Note: the PDK is modified. The flow below ran on ASAP7 with modified .lib files, in which the cells' delays, pin capacitances and power were randomly rescaled. The results are therefore not those of the original ASAP7. The other PDK files (.lef, .gds, wire RC) are unchanged.

### src/rtl/jk_count_sequencer.sv
// jk_count_sequencer
//   Excitation/control stage for an external bank of WIDTH JK flip-flops.
//   It reads the bank's Q outputs (q_fb) and drives per-bit J/K so that the
//   bank counts modulo MOD: up, down, load, or hold. A shadow register tracks
//   the state the bank should hold, and a sticky flag records any divergence.
//
// Ports
//   clk       clock, shared with the JK bank (same edge)
//   reset     async active-high reset, shared with the JK bank
//   en        advance enable (0 = hold)
//   mode      00 hold, 01 up, 10 down, 11 load
//   load_val  load value, clamped to MOD-1
//   q_fb      Q outputs of the JK bank
//   j_out     J inputs to the bank (bit i -> flip-flop i)
//   k_out     K inputs to the bank
//   expected  shadow of the bank state after the last edge
//   tc        registered one-cycle wrap pulse
//   illegal   combinational, q_fb >= MOD
//   err       sticky mismatch/illegal flag, cleared only by reset

// Per-bit excitation. Only set/reset/hold are used; J=K=1 (toggle) is never
// produced, so a glitchy bank cannot run away on a stale toggle.
module jk_excite_bit (
  input  logic q,
  input  logic n,
  output logic j,
  output logic k
);
  assign j = ~q &  n;
  assign k =  q & ~n;
endmodule

module jk_count_sequencer #(
  parameter int WIDTH = 4,
  parameter int MOD   = 10
) (
  input  logic             clk,
  input  logic             reset,
  input  logic             en,
  input  logic [1:0]       mode,
  input  logic [WIDTH-1:0] load_val,
  input  logic [WIDTH-1:0] q_fb,
  output logic [WIDTH-1:0] j_out,
  output logic [WIDTH-1:0] k_out,
  output logic [WIDTH-1:0] expected,
  output logic             tc,
  output logic             illegal,
  output logic             err
);

  localparam logic [1:0] M_HOLD = 2'b00;
  localparam logic [1:0] M_UP   = 2'b01;
  localparam logic [1:0] M_DN   = 2'b10;
  localparam logic [1:0] M_LOAD = 2'b11;

  // The modulus may equal 2^WIDTH, so it needs one extra bit.
  localparam logic [WIDTH:0]   MOD_V = (WIDTH+1)'(MOD);
  localparam logic [WIDTH-1:0] MAX_V = WIDTH'(MOD-1);

  logic [WIDTH-1:0] nxt;
  logic             tc_nxt;
  logic             load_ovr;

  assign illegal  = {1'b0, q_fb} >= MOD_V;
  assign load_ovr = {1'b0, load_val} >= MOD_V;

  // Next bank state. Wraps compare against MOD-1 / 0 explicitly instead of
  // relying on natural WIDTH-bit overflow.
  always_comb begin
    nxt    = q_fb;
    tc_nxt = 1'b0;
    if (en) begin
      case (mode)
        M_UP: begin
          if (illegal)            nxt = '0;
          else if (q_fb == MAX_V) begin nxt = '0; tc_nxt = 1'b1; end
          else                    nxt = q_fb + 1'b1;
        end
        M_DN: begin
          if (illegal)            nxt = '0;
          else if (q_fb == '0)    begin nxt = MAX_V; tc_nxt = 1'b1; end
          else                    nxt = q_fb - 1'b1;
        end
        M_LOAD:  nxt = load_ovr ? MAX_V : load_val;
        M_HOLD:  nxt = q_fb;
        default: nxt = q_fb;
      endcase
    end
  end

  jk_excite_bit u_bit [WIDTH-1:0] (
    .q (q_fb),
    .n (nxt),
    .j (j_out),
    .k (k_out)
  );

  // Checker samples pre-edge values: q_fb and expected both describe the
  // state produced by the previous edge.
  always_ff @(posedge clk or posedge reset) begin
    if (reset) begin
      expected <= '0;
      tc       <= 1'b0;
      err      <= 1'b0;
    end else begin
      expected <= nxt;
      tc       <= tc_nxt;
      err      <= err | (q_fb != expected) | illegal;
    end
  end

endmodule

### config.mk
export PLATFORM = asap7
export DESIGN_NAME = jk_count_sequencer
export DESIGN_NICKNAME = d
export VERILOG_FILES = /design/src/rtl/jk_count_sequencer.sv
export SDC_FILE = /design/constraint.sdc
export NUM_CORES = 1
export LEC_CHECK = 0
export ABC_AREA = 1
export BC_NLDM_LIB_FILES = /design/modified/asap7sc7p5t_AO_RVT_FF_nldm_211120.lib /design/modified/asap7sc7p5t_INVBUF_RVT_FF_nldm_220122.lib /design/modified/asap7sc7p5t_OA_RVT_FF_nldm_211120.lib /design/modified/asap7sc7p5t_SIMPLE_RVT_FF_nldm_211120.lib /design/modified/asap7sc7p5t_SEQ_RVT_FF_nldm_220123.lib
export BUFFER_PORTS_ARGS = -buffer_cell BUFx4_ASAP7_75t_R
export CORE_MARGIN = 1
export CORE_UTILIZATION = 44
export CORNER = BC
export CTS_CLUSTER_SIZE = 14
export DETAILED_ROUTE_END_ITERATION = 10
export PLACE_DENSITY = 0.72
export SLEW_MARGIN = 20
export SYNTH_ARGS = -nofsm -noshare
export SYNTH_HDL_FRONTEND = slang
export SYNTH_SLANG_ARGS = --single-unit
### constraint.sdc
# times in ps, capacitances in fF
create_clock -name clk -period 150 [get_ports clk]
set_clock_uncertainty 10 [all_clocks]
set_input_delay 30 -clock clk [delete_from_list [all_inputs] [get_ports clk]]
set_output_delay 30 -clock clk [all_outputs]
set_load 1 [all_outputs]
### asap7_excerpts/config.mk
# From asap7/config.mk (excerpt)
# The design's config.mk overrides what is set with ?=.
export DONT_USE_CELLS          = *x1p*_ASAP7* *xp*_ASAP7*
export DONT_USE_CELLS          += SDF* ICG*
export IO_PLACER_H             ?= M4
export IO_PLACER_V             ?= M5
export PLACE_DENSITY ?= 0.60
export MIN_ROUTING_LAYER       ?= M2
export MIN_CLK_ROUTING_LAYER   ?= M4
export MAX_ROUTING_LAYER       ?= M7
### asap7_excerpts/tech.lef
# From asap7/lef/asap7_tech_1x_201209.lef (excerpt)
LAYER M1
  TYPE ROUTING ;
  DIRECTION VERTICAL ;
  PITCH 0.036 ;
  WIDTH 0.018 ;
END M1
LAYER M2
  TYPE ROUTING ;
  DIRECTION HORIZONTAL ;
  WIDTH 0.018 ;
  PITCH 0.045 0.036 ;
END M2
LAYER M3
  TYPE ROUTING ;
  DIRECTION VERTICAL ;
  PITCH 0.036 ;
  WIDTH 0.018 ;
END M3
LAYER M4
  TYPE ROUTING ;
  DIRECTION HORIZONTAL ;
  PITCH 0.048 ;
  WIDTH 0.024 ;
END M4
LAYER M5
  TYPE ROUTING ;
  DIRECTION VERTICAL ;
  PITCH 0.048 ;
  WIDTH 0.024 ;
END M5
LAYER M6
  TYPE ROUTING ;
  DIRECTION HORIZONTAL ;
  PITCH 0.064 ;
  WIDTH 0.032 ;
END M6
LAYER M7
  TYPE ROUTING ;
  DIRECTION VERTICAL ;
  PITCH 0.064 ;
  WIDTH 0.032 ;
  TYPE ROUTING ;
  DIRECTION VERTICAL ;
END M7
# From asap7/lef/asap7sc7p5t_28_R_1x_220121a.lef (excerpt)
SITE asap7sc7p5t
  CLASS CORE ;
  SIZE 0.054 BY 0.270 ;
END asap7sc7p5t
### asap7_excerpts/setRC.tcl
# From asap7/setRC.tcl (excerpt)
# kohm/um and fF/um, for estimates until the routed wires are extracted.
set_layer_rc -layer M2 -resistance 4.62311E-02 -capacitance 1.84542E-01
set_layer_rc -layer M3 -resistance 3.63251E-02 -capacitance 1.53955E-01
set_layer_rc -layer M4 -resistance 2.03083E-02 -capacitance 1.89434E-01
set_layer_rc -layer M5 -resistance 1.93005E-02 -capacitance 1.71593E-01
set_layer_rc -layer M6 -resistance 1.18619E-02 -capacitance 1.76146E-01
set_layer_rc -layer M7 -resistance 1.25311E-02 -capacitance 1.47030E-01
set_wire_rc -signal -resistance 3.23151E-02 -capacitance 1.73323E-01
set_wire_rc -clock -resistance 5.13971E-02 -capacitance 1.44549E-01
### asap7_excerpts/modified/cells.lib
/* modified .lib (not the original values) */
/* An excerpt, not the whole library; the values are the modified ones that the flow read. It holds,
   for a selection of cell families, the type with the most instances after synthesis of the first
   run. It also covers part of the worst setup path after synthesis of the first run. Delay tables
   are given for some arcs of that path, cut to the rows and columns near its slews and loads. The
   other tables are samples, cut to their first index points. Units and nominal conditions, the same
   in each file, are given once. Other cells, attributes and tables are omitted. */
/* /design/modified/asap7sc7p5t_AO_RVT_FF_nldm_211120.lib (modified) */
library (asap7sc7p5t_AO_RVT_FF_nldm_211120) {
  delay_model : table_lookup;
  capacitive_load_unit (1,ff);
  leakage_power_unit : "1pW";
  time_unit : "1ps";
  voltage_unit : "1V";
  input_threshold_pct_fall : 50;
  input_threshold_pct_rise : 50;
  nom_voltage : 0.77;
  output_threshold_pct_fall : 50;
  output_threshold_pct_rise : 50;
  slew_lower_threshold_pct_fall : 10;
  slew_lower_threshold_pct_rise : 10;
  slew_upper_threshold_pct_fall : 90;
  slew_upper_threshold_pct_rise : 90;
  lu_table_template (delay_template_7x7_x1) {
    variable_1 : input_net_transition;
    variable_2 : total_output_net_capacitance;
  }
  cell (AOI21x1_ASAP7_75t_R) {
    area : 0.11664;
    leakage_power () {
      value : 59.7865;
    }
    pin (Y) {
      direction : output;
      function : "(!A1 * !B) + (!A2 * !B)";
      timing () {
        related_pin : "A1";
        timing_sense : negative_unate;
        timing_type : combinational;
        cell_rise (delay_template_7x7_x1) {
          index_1 ("5, 10");
          index_2 ("0.36, 0.72, 1.44");
          values ( \
            "6.744, 7.91494, 10.146", \
            "7.80644, 9.10816, 11.3779" \
          );
        }
      }
    }
    pin (A1) {
      direction : input;
      capacitance : 1.40096;
    }
    pin (A2) {
      direction : input;
      capacitance : 1.23144;
    }
    pin (B) {
      direction : input;
      capacitance : 1.40303;
    }
  }
}
/* /design/modified/asap7sc7p5t_INVBUF_RVT_FF_nldm_220122.lib (modified) */
library (asap7sc7p5t_INVBUF_RVT_FF_nldm_211120) {
  lu_table_template (delay_template_7x7_x1) {
    variable_1 : input_net_transition;
    variable_2 : total_output_net_capacitance;
  }
  cell (BUFx2_ASAP7_75t_R) {
    area : 0.0729;
    leakage_power () {
      value : 55.6663;
    }
    pin (Y) {
      direction : output;
      function : "A";
      timing () {
        related_pin : "A";
        timing_sense : positive_unate;
        timing_type : combinational;
        cell_fall (delay_template_7x7_x1) {
          index_1 ("5, 10");
          index_2 ("1.44, 2.88");
          values ( \
            "14.6007, 17.01", \
            "16.386, 18.7972" \
          );
        }
      }
    }
    pin (A) {
      direction : input;
      capacitance : 0.605894;
    }
  }
  cell (BUFx6f_ASAP7_75t_R) {
    area : 0.1458;
    pin (Y) {
      direction : output;
      function : "A";
      timing () {
        related_pin : "A";
        timing_sense : positive_unate;
        timing_type : combinational;
        cell_fall (delay_template_7x7_x1) {
          index_1 ("5, 10");
          index_2 ("5.76, 11.52, 23.04");
          values ( \
            "14.4894, 17.4767, 22.7762", \
            "16.3327, 19.3421, 24.6308" \
          );
        }
      }
    }
    pin (A) {
      direction : input;
      capacitance : 1.39982;
    }
  }
  cell (INVx1_ASAP7_75t_R) {
    area : 0.04374;
    leakage_power () {
      value : 23.8098;
    }
    pin (Y) {
      direction : output;
      function : "!A";
      timing () {
        related_pin : "A";
        timing_sense : negative_unate;
        timing_type : combinational;
        cell_rise (delay_template_7x7_x1) {
          index_1 ("10, 20");
          index_2 ("0.72, 1.44, 2.88");
          values ( \
            "4.62915, 6.14069, 8.81174", \
            "6.08044, 8.08822, 11.252" \
          );
        }
      }
    }
    pin (A) {
      direction : input;
      capacitance : 0.799948;
    }
  }
}
/* /design/modified/asap7sc7p5t_OA_RVT_FF_nldm_211120.lib (modified) */
library (asap7sc7p5t_OA_RVT_FF_nldm_211120) {
  lu_table_template (delay_template_7x7_x1) {
    variable_1 : input_net_transition;
    variable_2 : total_output_net_capacitance;
  }
  cell (OA21x2_ASAP7_75t_R) {
    area : 0.10206;
    leakage_power () {
      value : 120.761;
    }
    pin (Y) {
      direction : output;
      function : "(A1 * B) + (A2 * B)";
      timing () {
        related_pin : "A1";
        timing_sense : positive_unate;
        timing_type : combinational;
        cell_rise (delay_template_7x7_x1) {
          index_1 ("5, 10");
          index_2 ("1.44, 2.88");
          values ( \
            "19.4095, 22.55", \
            "21.2232, 24.3643" \
          );
        }
      }
    }
    pin (A1) {
      direction : input;
      capacitance : 0.680193;
    }
    pin (A2) {
      direction : input;
      capacitance : 0.713339;
    }
    pin (B) {
      direction : input;
      capacitance : 0.699953;
    }
  }
}
/* /design/modified/asap7sc7p5t_SIMPLE_RVT_FF_nldm_211120.lib (modified) */
library (asap7sc7p5t_SIMPLE_RVT_FF_nldm_250407) {
  lu_table_template (delay_template_7x7) {
    variable_1 : input_net_transition;
    variable_2 : total_output_net_capacitance;
  }
  power_lut_template (power_template_7x7) {
    variable_1 : input_transition_time;
    variable_2 : total_output_net_capacitance;
  }
  cell (AND2x4_ASAP7_75t_R) {
    area : 0.1458;
    pin (Y) {
      direction : output;
      function : "(A * B)";
      timing () {
        related_pin : "A";
        timing_sense : positive_unate;
        timing_type : combinational;
        cell_fall (delay_template_7x7) {
          index_1 ("5, 10, 20, 40");
          index_2 ("2.88, 5.76");
          values ( \
            "12.1311, 14.0275", \
            "13.5748, 15.4717", \
            "16.3826, 18.278", \
            "20.7273, 22.7094" \
          );
        }
      }
    }
    pin (A) {
      direction : input;
      capacitance : 0.925198;
    }
    pin (B) {
      direction : input;
      capacitance : 0.891586;
    }
  }
  cell (AND3x1_ASAP7_75t_R) {
    area : 0.08748;
    cell_leakage_power : 60.6134;
    leakage_power () {
      value : 60.6134;
    }
    pin (Y) {
      direction : output;
      function : "(A * B * C)";
      timing () {
        related_pin : "A";
        timing_sense : positive_unate;
        timing_type : combinational;
        cell_rise (delay_template_7x7) {
          index_1 ("5, 10, 20");
          index_2 ("0.72, 1.44, 2.88");
          values ( \
            "13.6292, 15.8443, 19.6268", \
            "14.7158, 16.9186, 20.6951", \
            "16.8696, 19.0839, 22.8724" \
          );
        }
      }
    }
    pin (A) {
      direction : input;
      capacitance : 0.535724;
    }
    pin (B) {
      direction : input;
      capacitance : 0.502207;
    }
    pin (C) {
      direction : input;
      capacitance : 0.529242;
    }
  }
  cell (NAND2x1_ASAP7_75t_R) {
    area : 0.08748;
    cell_leakage_power : 72.2926;
    leakage_power () {
      value : 72.2926;
    }
    pin (Y) {
      direction : output;
      function : "(!A) + (!B)";
      timing () {
        related_pin : "A";
        timing_sense : negative_unate;
        timing_type : combinational;
        cell_rise (delay_template_7x7) {
          index_1 ("5, 10, 20");
          index_2 ("0.72, 1.44");
          values ( \
            "8.14269, 10.2451", \
            "9.86368, 11.9786", \
            "12.909, 15.4254" \
          );
        }
      }
      internal_power () {
        related_pin : "B";
        rise_power (power_template_7x7) {
          index_1 ("5, 10, 20");
          index_2 ("0.72, 1.44, 2.88");
          values ( \
            "0.367769, 0.40209, 0.433493", \
            "0.335427, 0.365204, 0.399839", \
            "0.323993, 0.341807, 0.365705" \
          );
        }
      }
    }
    pin (A) {
      direction : input;
      capacitance : 0.830815;
    }
    pin (B) {
      direction : input;
      capacitance : 0.832023;
    }
  }
  cell (NOR2x1_ASAP7_75t_R) {
    area : 0.08748;
    cell_leakage_power : 48.1665;
    leakage_power () {
      value : 48.1665;
    }
    pin (Y) {
      direction : output;
      function : "(!A * !B)";
      internal_power () {
        related_pin : "B";
        rise_power (power_template_7x7) {
          index_1 ("5, 10");
          index_2 ("0.72, 1.44, 2.88");
          values ( \
            "0.740127, 0.757231, 0.770988", \
            "0.72111, 0.735294, 0.753988" \
          );
        }
      }
    }
    pin (A) {
      direction : input;
      capacitance : 0.969602;
    }
    pin (B) {
      direction : input;
      capacitance : 0.982729;
    }
  }
  cell (NOR2x2_ASAP7_75t_R) {
    area : 0.1458;
    pin (Y) {
      direction : output;
      function : "(!A * !B)";
      timing () {
        related_pin : "B";
        timing_sense : negative_unate;
        timing_type : combinational;
        cell_rise (delay_template_7x7) {
          index_1 ("5, 10, 20");
          index_2 ("1.44, 2.88, 5.76");
          values ( \
            "4.93303, 6.5363, 9.62078", \
            "6.05908, 7.7594, 10.8573", \
            "7.49859, 9.75086, 13.3974" \
          );
        }
        cell_fall (delay_template_7x7) {
          index_1 ("10, 20");
          index_2 ("1.44, 2.88, 5.76");
          values ( \
            "5.83772, 7.44125, 10.2966", \
            "7.23734, 9.35793, 12.7549" \
          );
        }
      }
    }
    pin (A) {
      direction : input;
      capacitance : 1.8764;
    }
    pin (B) {
      direction : input;
      capacitance : 1.98166;
    }
  }
  cell (OR5x1_ASAP7_75t_R) {
    area : 0.11664;
    cell_leakage_power : 54.4516;
    leakage_power () {
      value : 54.4516;
    }
    pin (Y) {
      direction : output;
      function : "(A) + (B) + (C) + (D) + (E)";
      timing () {
        related_pin : "A";
        timing_sense : positive_unate;
        timing_type : combinational;
        cell_rise (delay_template_7x7) {
          index_1 ("5, 10, 20");
          index_2 ("0.72, 1.44");
          values ( \
            "10.2188, 12.0445", \
            "11.5137, 13.3392", \
            "13.6557, 15.5007" \
          );
        }
      }
    }
    pin (A) {
      direction : input;
      capacitance : 0.538973;
    }
    pin (B) {
      direction : input;
      capacitance : 0.496354;
    }
    pin (C) {
      direction : input;
      capacitance : 0.49445;
    }
    pin (D) {
      direction : input;
      capacitance : 0.494836;
    }
    pin (E) {
      direction : input;
      capacitance : 0.533567;
    }
  }
  cell (TIEHIx1_ASAP7_75t_R) {
    area : 0.04374;
    cell_leakage_power : 0.458368;
    leakage_power () {
      value : 0.458368;
    }
    pin (H) {
      direction : output;
      function : "1";
    }
  }
  cell (XOR2x2_ASAP7_75t_R) {
    area : 0.16038;
    cell_leakage_power : 164.029;
    leakage_power () {
      value : 164.029;
    }
    pin (Y) {
      direction : output;
      function : "(A * !B) + (!A * B)";
      timing () {
        related_pin : "A";
        timing_sense : non_unate;
        timing_type : combinational;
        cell_rise (delay_template_7x7) {
          index_1 ("5, 10, 20");
          index_2 ("1.44, 2.88, 5.76");
          values ( \
            "17.8379, 19.8343, 23.2327", \
            "18.971, 20.9705, 24.3683", \
            "20.9416, 22.9428, 26.3427" \
          );
        }
      }
    }
    pin (A) {
      direction : input;
      capacitance : 0.965951;
    }
    pin (B) {
      direction : input;
      capacitance : 1.04929;
    }
  }
}
/* /design/modified/asap7sc7p5t_SEQ_RVT_FF_nldm_220123.lib (modified) */
library (asap7sc7p5t_SEQ_RVT_FF_nldm_220123) {
  lu_table_template (delay_template_7x7) {
    variable_1 : input_net_transition;
    variable_2 : total_output_net_capacitance;
  }
  power_lut_template (passive_power_template_7x1) {
    variable_1 : input_transition_time;
  }
  cell (DFFASRHQNx1_ASAP7_75t_R) {
    area : 0.37908;
    leakage_power () {
      value : 135.376;
    }
    pin (QN) {
      direction : output;
      function : "IQN";
      timing () {
        related_pin : "CLK";
        timing_sense : non_unate;
        timing_type : rising_edge;
        cell_rise (delay_template_7x7) {
          index_1 ("5, 10");
          index_2 ("0.72, 1.44");
          values ( \
            "42.116, 46.1424", \
            "43.8433, 47.8811" \
          );
        }
      }
    }
    pin (CLK) {
      direction : input;
      capacitance : 0.402522;
      internal_power () {
        when : "(!D * !RESETN * !SETN * !QN)";
        rise_power (passive_power_template_7x1) {
          index_1 ("5, 10, 20");
          values ( \
            "0.491715, 0.4846, 0.477709" \
          );
        }
      }
    }
    pin (D) {
      direction : input;
      capacitance : 0.498743;
    }
    pin (RESETN) {
      direction : input;
      capacitance : 0.642327;
    }
    pin (SETN) {
      direction : input;
      capacitance : 0.931568;
    }
    ff (IQN,IQNN) {
      clear : "!SETN";
      clocked_on : "CLK";
      next_state : "!D";
      preset : "!RESETN";
    }
  }
}
Results with the modified .lib:
Cells and area after synthesis of the first run, for the excerpt's cell types
{"cell_type": "NOR2x1", "count": 26, "total_area_um2": 2.274}
{"cell_type": "INVx1", "count": 15, "total_area_um2": 0.656}
{"cell_type": "NAND2x1", "count": 12, "total_area_um2": 1.050}
{"cell_type": "BUFx2", "count": 8, "total_area_um2": 0.583}
{"cell_type": "DFFASRHQNx1", "count": 6, "total_area_um2": 2.274}
{"cell_type": "XOR2x2", "count": 5, "total_area_um2": 0.802}
{"cell_type": "AND3x1", "count": 5, "total_area_um2": 0.437}
{"cell_type": "BUFx6f", "count": 4, "total_area_um2": 0.583}
{"cell_type": "AOI21x1", "count": 4, "total_area_um2": 0.467}
{"cell_type": "AND2x4", "count": 3, "total_area_um2": 0.437}
{"cell_type": "NOR2x2", "count": 2, "total_area_um2": 0.292}
{"cell_type": "OR5x1", "count": 1, "total_area_um2": 0.117}
{"cell_type": "OA21x2", "count": 1, "total_area_um2": 0.102}
{"cell_type": "TIEHIx1", "count": 1, "total_area_um2": 0.044}
{"cell_type": "other types (9)", "count": 22, "total_area_um2": 3.266}
{"cell_type": "total", "count": 115, "total_area_um2": 13.384}

Slew, load and delay along the worst setup path after synthesis of the first run
Ideal clock, no wire load.
{"block": "synth_path_start", "path_kind": "input port to output port", "port_arrival_ps": 30.0}
{"cell_type": "BUFx6f", "arc": "A->Y", "edges": "fall->fall", "in_slew_ps": 0.0, "fanout": 10, "output_load_fF": 12.47, "cell_delay_ps": 16.0}
{"cell_type": "NOR2x2", "arc": "B->Y", "edges": "fall->rise", "in_slew_ps": 15.2, "fanout": 2, "output_load_fF": 2.48, "cell_delay_ps": 8.3}
{"cell_type": "NOR2x2", "arc": "B->Y", "edges": "rise->fall", "in_slew_ps": 10.6, "fanout": 6, "output_load_fF": 5.50, "cell_delay_ps": 10.2}
{"cell_type": "INVx1", "arc": "A->Y", "edges": "fall->rise", "in_slew_ps": 15.2, "fanout": 1, "output_load_fF": 0.53, "cell_delay_ps": 4.9}
{"cell_type": "AND3x1", "arc": "A->Y", "edges": "rise->rise", "in_slew_ps": 5.6, "fanout": 1, "output_load_fF": 1.20, "cell_delay_ps": 15.2}
{"cell_type": "NOR3x1", "arc": "B->Y", "edges": "rise->fall", "in_slew_ps": 10.1, "fanout": 3, "output_load_fF": 3.16, "cell_delay_ps": 12.9}
{"cell_type": "AND2x4", "arc": "A->Y", "edges": "fall->fall", "in_slew_ps": 19.7, "fanout": 1, "output_load_fF": 0.61, "cell_delay_ps": 14.8}
{"cell_type": "BUFx2", "arc": "A->Y", "edges": "fall->fall", "in_slew_ps": 4.0, "fanout": 1, "output_load_fF": 1.00, "cell_delay_ps": 13.5}
{"block": "synth_path_end", "arrival_time_ps": 125.8, "t_required_ps": 110.0, "path_slack_ps": -15.8}

Results with the modified .lib:
==> flow_metrics.tcl, run 1 <==
set metrics [dict create \
    grt_max_degree 10 \
    cp-endpoint "k_out[2]" \
    cts-root-buf "BUFx2" \
    synth_compound_area_share_pct 4.248 \
    hpwl_um 204.6 \
    clk_pin_slew_ps 9 \
    cap_violations 0 \
    multi_input_area_um2 9.827 \
    final_cell_area_um2 20.54 \
    cp_data_arrival_time_ps 126 \
    nets 174 \
    rsz0062_at_grt "true" \
    path_max_fanout 7 \
    grt_pass1_vias 1027 \
    cts_buffers 3 \
    synth_comb_area_leader "simple AND/OR/NAND/NOR gates" \
    seq_area_frac_synth_pct 16.99 \
    port_buffers 27 \
    rows 20 \
    start_kind "input pin" \
    syn_inst 115 \
    wl_um 249 \
    first_pass_iters 2 \
    clock_latency_ps 28 \
    die_area_um2 56.48 \
    synthAdderAreaFrac_pct 0 \
    drc_errors 0 \
    drt_iter0_drc 5 \
    required_ps 110 \
    yosys_most_used_dff "DFFASRHQNx1" \
    powerDensity_nw_per_um2 14260 \
    overflow 0 \
    seq_area_um2 2.274 \
    worstRegToRegCells 3 \
    synth_cell_type_count 23 \
    min_period_over_period_pct 110.6 \
    die_width_um 7.515 \
    antenna_cells 0 \
    final.setup.worst_slack_ps -15.83 \
    yosys_register_bits 6 \
    synth.top_cell.area_share_pct 16.99 \
    endpoint_kind "primary output" \
    failed_checks "negative setup slack" \
    relSlewSlack_pct 91.82 \
    place_area_um2 17.85 \
    initial_core_util_pct 45.44 \
    cp-startpoint "q_fb[1]" \
    synth-xor-area-share_pct 8.388 \
    outcome "finished, violations left" \
    synth_common_cells "26 x NOR2x1, 15 x INVx1, 12 x NAND2x1, 9 x NOR3x1, 8 x BUFx2" \
    via_per_inst 4.874 \
    coreArea_um2 29.45 \
    drv_slew 0 \
    syn-cell-area_um2 13.38 \
    vdd_drop_max_uv 7061 \
    antenna_left 0 \
    die_h_um 7.515 \
    globalplace.congestion 0.4568 \
    fillers 157 \
    criticalPathCategory "input pin to primary output" \
    r2r_slack_ps 34 \
    tns_ps -95.49 \
    r2r_start "expected[0]" \
    setup-violations-final 8 \
    grtUsageTotal_pct 5.898 \
    r2r-end "err" \
    async_flop_share_pct 100.0 \
    h-tree-depth 1 \
    hold_ws_ps 7.451 \
    clkSinkCount 6 \
    worstMarginPinSlew_ps 26.16 \
    syn2layout_area_growth_pct 53.49 \
    vias 970 \
    tritoncts "done" \
    yosys.area_share.simple_pct 54.47 \
    fin_util_pct 69.75 \
    hold_class "input pin to async pin" \
    p_total_uw 292.9 \
    fmax_mhz 6030 \
    leakage_uw 0.01103 \
    avgSynthCellArea_um2 0.1164 \
    min_period_ps 165.8 \
    cts_buffer_depth 2 \
    yosysTopAreaCell "NOR2x1" \
    yosys-top-cells-area "NOR2x1 17%, DFFASRHQNx1 17%, NOR3x1 11%" \
    wire_per_inst_um 1.251 \
    hold_viol 0 \
    synth_most_common_cell "NOR2x1" \
    io_pins 28 \
    grt_first_pass_wirelength_um 444 \
    drive_above_1_share_pct 53.46 \
    ys.warnings.count 1 \
]
==> worst max-delay path, cell delays in order <==
cell and delay, ps:
BUFx12f 13, NAND2x2 11, XOR2x2 21, NOR3x2 10, NOR2x1 8, AND3x2 18, BUFx6f 12
==> flip-flops by register name, indices dropped and copies added, names as in the netlist <==
name      cells
expected      4
err           1
tc            1
==> how the worst min path moves through the flow <==
stage               start  end  cells past startpoint
finish              reset  err                      3
global route        reset  err                      3
CTS                 reset  err                      3
detailed placement  reset  err                      2
global placement    reset   tc                      2
floorplan           reset  err                      1
==> power by group <==
group	internal [uW]	switching (uW)	total [uW]
combinational	101	68.4	169
clock	25.0	18.3	43.3
sequential	77.2	3.17	80.3
==> cell usage in the layout (no fill, tap or decap), types with 2 or more instances in the layout <==
| cell | count |
|---|---|
| NOR2x1 | 21 |
| BUFx3 | 18 |
| BUFx4 | 14 |
| INVx1 | 13 |
| NAND2x1 | 10 |
| NOR2x2 | 7 |
| NOR3x1 | 7 |
| BUFx6f | 7 |
| DFFASRHQNx1 | 6 |
| TIEHIx1 | 6 |
| XOR2x2 | 5 |
| BUFx12f | 5 |
| NOR3x2 | 4 |
| AOI21x1 | 4 |
| AND2x4 | 4 |
| AND3x1 | 4 |
| BUFx2 | 4 |
| BUFx4f | 4 |
| NAND2x2 | 3 |
| INVx2 | 2 |
| NAND3x1 | 2 |
| INVx3 | 2 |
| XNOR2x2 | 2 |
==> final cells by class <==
type,instances,share of cell area [%]
timing repair buffer,49,28.60
tap,40,5.678
clock buffer,3,1.065
sequential,6,11.07
multi-input combinational,77,47.84
tie,6,1.278
inverter,18,4.471
==> kinds of logic after synthesis <==
logic type,after synthesis
compound gates,5
flops,6
xor+xnor,7
simple gates,65
other cells,1
buf+inv,31
==> layer usage <==
layer	vias to the layer above	track usage [%]	wire length [um]
M7	-	0	0
M6	0	0	0
M5	0	1.909	7
M4	17	1.869	21
M3	48	13.50	135
M2	487	11.09	84
M1	418	-	-
==> timing repair <==
item | in CTS | in global routing
pin swaps | 24 | 15
endpoints found under the setup margin | 9 | 8
gates resized for setup | 41 | 4
hold buffers | 1 | 0
cloned | 0 | 1
setup buffers | 2 | 1
endpoints found under the hold margin | 6 | 0
==> stage by stage <==
stage	setup WS [ps]	std cells
5_1_grt	-20.17	199
6_report	-15.83	199
3_3_place_gp	-38.01	191
2_1_floorplan	-12.88	120
4_1_cts	-17.10	197
3_5_place_dp	-39.61	191
(Power assumes the default switching activity.)
==> run 2, diff against run 1 <==
--- a/config.mk
+++ b/config.mk
@@ -11,6 +11,7 @@
 export CORE_MARGIN = 1
 export CORE_UTILIZATION = 44
 export CORNER = BC
+export CTS_BUF_LIST = BUFx16f_ASAP7_75t_R
 export CTS_CLUSTER_SIZE = 14
 export DETAILED_ROUTE_END_ITERATION = 10
 export PLACE_DENSITY = 0.72
Results with the modified .lib:
==> flow_metrics.tcl, run 2 (synthesized netlist as in run 1, its figures left out) <==
set metrics [dict create \
    drive_above_1_share_pct 50.94 \
    grt_first_pass_wirelength_um 436 \
    final_common_cell "NOR2x1" \
    grt_max_degree 10 \
    via_per_inst 4.774 \
    power.internal_uw 347.7 \
    p_sw_uw 104.1 \
    wl_m4_um 18 \
    required_ps 110 \
    cts_buffers 3 \
    vias 950 \
    coreArea_um2 29.45 \
    criticalPathCategory "input pin to primary output" \
    cts_buffer_depth 2 \
    wire_per_inst_um 1.246 \
    layout_common_cells "22 x NOR2x1, 19 x BUFx3, 14 x BUFx4" \
    globalplace.congestion 0.4568 \
    p_seq_share_pct 17.9 \
    drt_iter0_drc 1 \
    outcome "finished, violations left" \
    powerDensity_nw_per_um2 21770 \
    min_period_over_period_pct 111.1 \
    hold_class "input pin to async pin" \
    r2r_start "expected[0]" \
    failed_checks "negative setup slack" \
    worstMarginPinSlew_ps 26.05 \
    cts-root-buf "BUFx16f" \
    largest_reg_flops 4 \
    antenna_cells 0 \
    top_register "expected" \
    antenna_left 0 \
    drc_errors 0 \
    stdcell_count 199 \
    endpoint_kind "primary output" \
    die_width_um 7.515 \
    tritoncts "done" \
    io_pins 28 \
    clock_latency_ps 29 \
    largestRegisters "expected (4), err (1), tc (1)" \
    first_pass_iters 2 \
    hold_ws_ps 10.69 \
    final.setup.worst_slack_ps -16.68 \
    cp_data_arrival_time_ps 127 \
    die_area_um2 56.48 \
    grt_pass1_vias 1005 \
    port_buffers 27 \
    dr_wl_m3_um 135 \
    clk_pin_slew_ps 6 \
    top_layer "M5" \
    path_max_fanout 7 \
    rows 20 \
    final_cell_area_um2 20.75 \
    hold_viol 0 \
    die_h_um 7.515 \
    overflow 0 \
    multi_input_area_um2 9.462 \
    initial_core_util_pct 45.44 \
    fillers 156 \
    drv_slew 0 \
    syn2layout_area_growth_pct 55.02 \
    clkSinkCount 6 \
    leakage_uw 0.01114 \
    fmax_mhz 6000 \
    grtUsageTotal_pct 5.835 \
    dp_cells 191 \
    rsz0062_at_grt "true" \
    start_kind "input pin" \
    hpwl_um 204.6 \
    clkPwrFrac_pct 45.9 \
    switching_share_pct 23.04 \
    place_area_um2 17.85 \
    dp_worst_setup_slack_ps -39.61 \
    relSlewSlack_pct 91.86 \
    nets 174 \
    wl_m2_um 87 \
    seq_area_um2 2.274 \
    wl_um 248 \
    setup-violations-final 8 \
    min_period_ps 166.7 \
    combPwrFrac_pct 36.3 \
    cp-startpoint "q_fb[1]" \
    cap_violations 0 \
    h-tree-depth 1 \
    vdd_drop_max_uv 17000 \
]
==> run 2: cell count changes in the layout (fill, tap and decap cells not counted) <==
| cell | change |
|---|---|
| AND2x2 | +1 |
| AND2x4 | -1 |
| BUFx12f | -1 |
| BUFx16f | +3 |
| BUFx2 | -3 |
| BUFx3 | +1 |
| NAND2x1 | +2 |
| NAND2x2 | -2 |
| NOR2x1 | +1 |
| NOR2x2 | -1 |
| NOR3x1 | +1 |
| NOR3x2 | -1 |
==> run 2: layout make-up <==
cell class | count | area share [%]
multi-input combinational | 77 | 45.61
clock buffer | 3 | 4.638
sequential | 6 | 10.96
inverter | 18 | 4.427
timing repair buffer | 49 | 27.48
tap | 40 | 5.622
tie | 6 | 1.265
==> run 2: through the flow <==
stage / TNS, ps / utilization (%) / power (uW)
CTS: -105.7 / 69.51 / 451.8
floorplan: -74.91 / - / 188.2
detailed placement: -351.2 / 60.59 / 225.6
global route: -136.6 / 70.45 / 462.7
global placement: -332.6 / 60.59 / 224.2
finish: -101.3 / 70.45 / 451.8
==> run 2: power groups by stage <==
stage | combinational (uW) | sequential, uW | clock, uW
2_1_floorplan | 107 | 81.2 | 0
6_report | 164 | 80.7 | 207
3_5_place_dp | 144 | 81.5 | 0
4_1_cts | 162 | 80.7 | 209
3_3_place_gp | 143 | 81.3 | 0
5_1_grt | 170 | 81.0 | 211
==> run 2: worst paths after layout <==
path / end / slack, ps / cells after the start
worst max-delay path: k_out[2] / -17 / 8
worst min-delay path: err / 11 / 3
worst max register to register: err / 32 / 3
worst min register to register: err / 48 / 2
max in group asynchronous: expected[0] / 110 / 3
min in group clk: expected[3] / 20 / 4
==> run 2: layer usage <==
metal / global-route usage (%) / vias to the layer above
M7: 0 / -
M6: 0 / 0
M5: 1.689 / 0
M4: 2.085 / 17
M3: 12.95 / 40
M2: 11.42 / 474
M1: - / 419
==> run 2: critical path, stage by stage <==
cell,delay [ps]
BUFx12f,12
NOR2x2,8
NOR2x2,11
BUFx6f,16
NOR3x2,9
NOR2x1,8
AND3x2,18
BUFx6f,12
==> run 2: what timing repair did <==
action,CTS,global route
setup buffers,1,2
hold buffers,1,0
cloned,0,1
pin swaps,19,8
gates resized for setup,37,0
endpoints found under the setup margin,9,8
endpoints found under the hold margin,6,0
==> run 3, diff against run 2 <==
--- a/config.mk
+++ b/config.mk
@@ -7,7 +7,7 @@
 export LEC_CHECK = 0
 export ABC_AREA = 1
 export BC_NLDM_LIB_FILES = /design/modified/asap7sc7p5t_AO_RVT_FF_nldm_211120.lib /design/modified/asap7sc7p5t_INVBUF_RVT_FF_nldm_220122.lib /design/modified/asap7sc7p5t_OA_RVT_FF_nldm_211120.lib /design/modified/asap7sc7p5t_SIMPLE_RVT_FF_nldm_211120.lib /design/modified/asap7sc7p5t_SEQ_RVT_FF_nldm_220123.lib
-export BUFFER_PORTS_ARGS = -buffer_cell BUFx4_ASAP7_75t_R
+export BUFFER_PORTS_ARGS = -buffer_cell BUFx2_ASAP7_75t_R
 export CORE_MARGIN = 1
 export CORE_UTILIZATION = 44
 export CORNER = BC
Results with the modified .lib:
==> flow_metrics.tcl, run 3 (synthesized netlist as in run 1, its figures left out) <==
set metrics [dict create \
    p_sw_uw 107.3 \
    fillers 141 \
    h-tree-depth 1 \
    worstMarginPinSlew_ps 26.21 \
    criticalPathCategory "input pin to primary output" \
    clock_latency_ps 29 \
    min_period_ps 165.1 \
    leakage_uw 0.01111 \
    clk_pin_slew_ps 6 \
    p_seq_share_pct 17.9 \
    antenna_left 0 \
    start_kind "input pin" \
    coreArea_um2 29.45 \
    drive_above_1_share_pct 54.32 \
    rows 20 \
    layout_common_cells "26 x BUFx3, 20 x NOR2x1, 13 x BUFx2" \
    rsz0062_at_grt "true" \
    vias 1000 \
    path_max_fanout 6 \
    required_ps 110 \
    initial_core_util_pct 45.44 \
    largestRegisters "expected (4), err (1), tc (1)" \
    clkSinkCount 6 \
    syn2layout_area_growth_pct 55.12 \
    die_area_um2 56.48 \
    port_buffers 27 \
    relSlewSlack_pct 91.81 \
    power.internal_uw 344.7 \
    busiest_layer "M3" \
    antenna_cells 0 \
    m2_usage_pct 11.79 \
    combPwrFrac_pct 36.0 \
    fmax_mhz 6057 \
    first_pass_iters 2 \
    grt_max_degree 7 \
    drv_slew 0 \
    hold_class "input pin to async pin" \
    cts_buffers 3 \
    overflow 0 \
    hold_viol 0 \
    via_per_inst 4.950 \
    cts-root-buf "BUFx16f" \
    outcome "finished, violations left" \
    drt_iter0_drc 9 \
    failed_checks "negative setup slack" \
    vdd_drop_max_uv 15710 \
    io_pins 28 \
    use_m4_pct 1.869 \
    place_area_um2 17.12 \
    top_register "expected" \
    dp_worst_setup_slack_ps -34.62 \
    switching_share_pct 23.73 \
    use_m3_pct 12.90 \
    die_h_um 7.515 \
    nets 177 \
    cap_violations 0 \
    final.setup.worst_slack_ps -15.11 \
    final_cell_area_um2 20.76 \
    powerDensity_nw_per_um2 21770 \
    grt_pass1_vias 1047 \
    globalplace.congestion 0.4568 \
    setup-violations-final 8 \
    tritoncts "done" \
    grtUsageTotal_pct 6.091 \
    grt_first_pass_wirelength_um 445 \
    clkPwrFrac_pct 46.1 \
    cp_data_arrival_time_ps 125 \
    min_period_over_period_pct 110.1 \
    cts_buffer_depth 2 \
    endpoint_kind "primary output" \
    hpwl_um 199.1 \
    die_width_um 7.515 \
    seq_area_um2 2.274 \
    final_common_cell "BUFx3" \
    wl_um 249 \
    largest_reg_flops 4 \
    wire_per_inst_um 1.233 \
    multi_input_area_um2 9.637 \
    worstRegToRegCells 3 \
    drc_errors 0 \
    hold_ws_ps 5.164 \
]
## run 3: power groups by stage
stage               logic, uW  clock network [uW]  registers (uW)
global route              169                 214            81.1
finish                    163                 209            80.7
global placement          133                   0            81.5
floorplan                 107                   0            81.2
CTS                       156                 211            80.8
detailed placement        134                   0            81.6
## run 3: layout make-up
class                   instances  share of cell area (%)
multi-input cells              77                   46.42
inverters                      18                   4.565
clock buffers                   3                   4.635
repair buffers                 52                   26.54
well taps                      40                   5.618
tie cells                       6                   1.264
flip-flops and latches          6                   10.96
## run 3: critical path, cell delays in order
cell and delay [ps]:
BUFx12f 12, NAND2x2 10, XOR2x2 19, NOR3x1 12
NOR2x1 9, AND3x2 17, BUFx3 13
## run 3: what timing repair did
action | CTS | global route
hold buffers | 1 | 0
resized for setup | 42 | 9
gates cloned | 1 | 0
setup endpoints to repair | 9 | 8
pin swaps | 21 | 13
endpoints found under the hold margin | 6 | 0
setup buffers | 4 | 2
## run 3: path summary, 6_finish.rpt
| check | start | endpoint | slack, ps |
|---|---|---|---|
| max in group asynchronous | reset | expected[2] | 115 |
| min reg2reg | err | err | 45 |
| max reg2reg | expected[0] | err | 34 |
| max | q_fb[1] | k_out[2] | -15 |
| min | reset | expected[1] | 5 |
| min in group clk | q_fb[1] | expected[1] | 18 |
## run 3: per-stage QoR
stage,util [%],total power (uW),std cells,TNS [ps]
2_1_floorplan,-,188.2,120,-74.91
3_3_place_gp,58.12,215.0,191,-281.1
3_5_place_dp,58.12,215.8,191,-287.9
4_1_cts,68.61,448.2,200,-93.02
5_1_grt,70.49,463.8,202,-123.3
6_report,70.49,452.0,202,-98.78
## run 3: layer usage
| layer | vias to the layer above | routed length [um] |
|---|---|---|
| M1 | 425 | - |
| M2 | 519 | 89 |
| M3 | 39 | 127 |
| M4 | 17 | 17 |
| M5 | 0 | 13 |
| M6 | 0 | 0 |
| M7 | - | 0 |
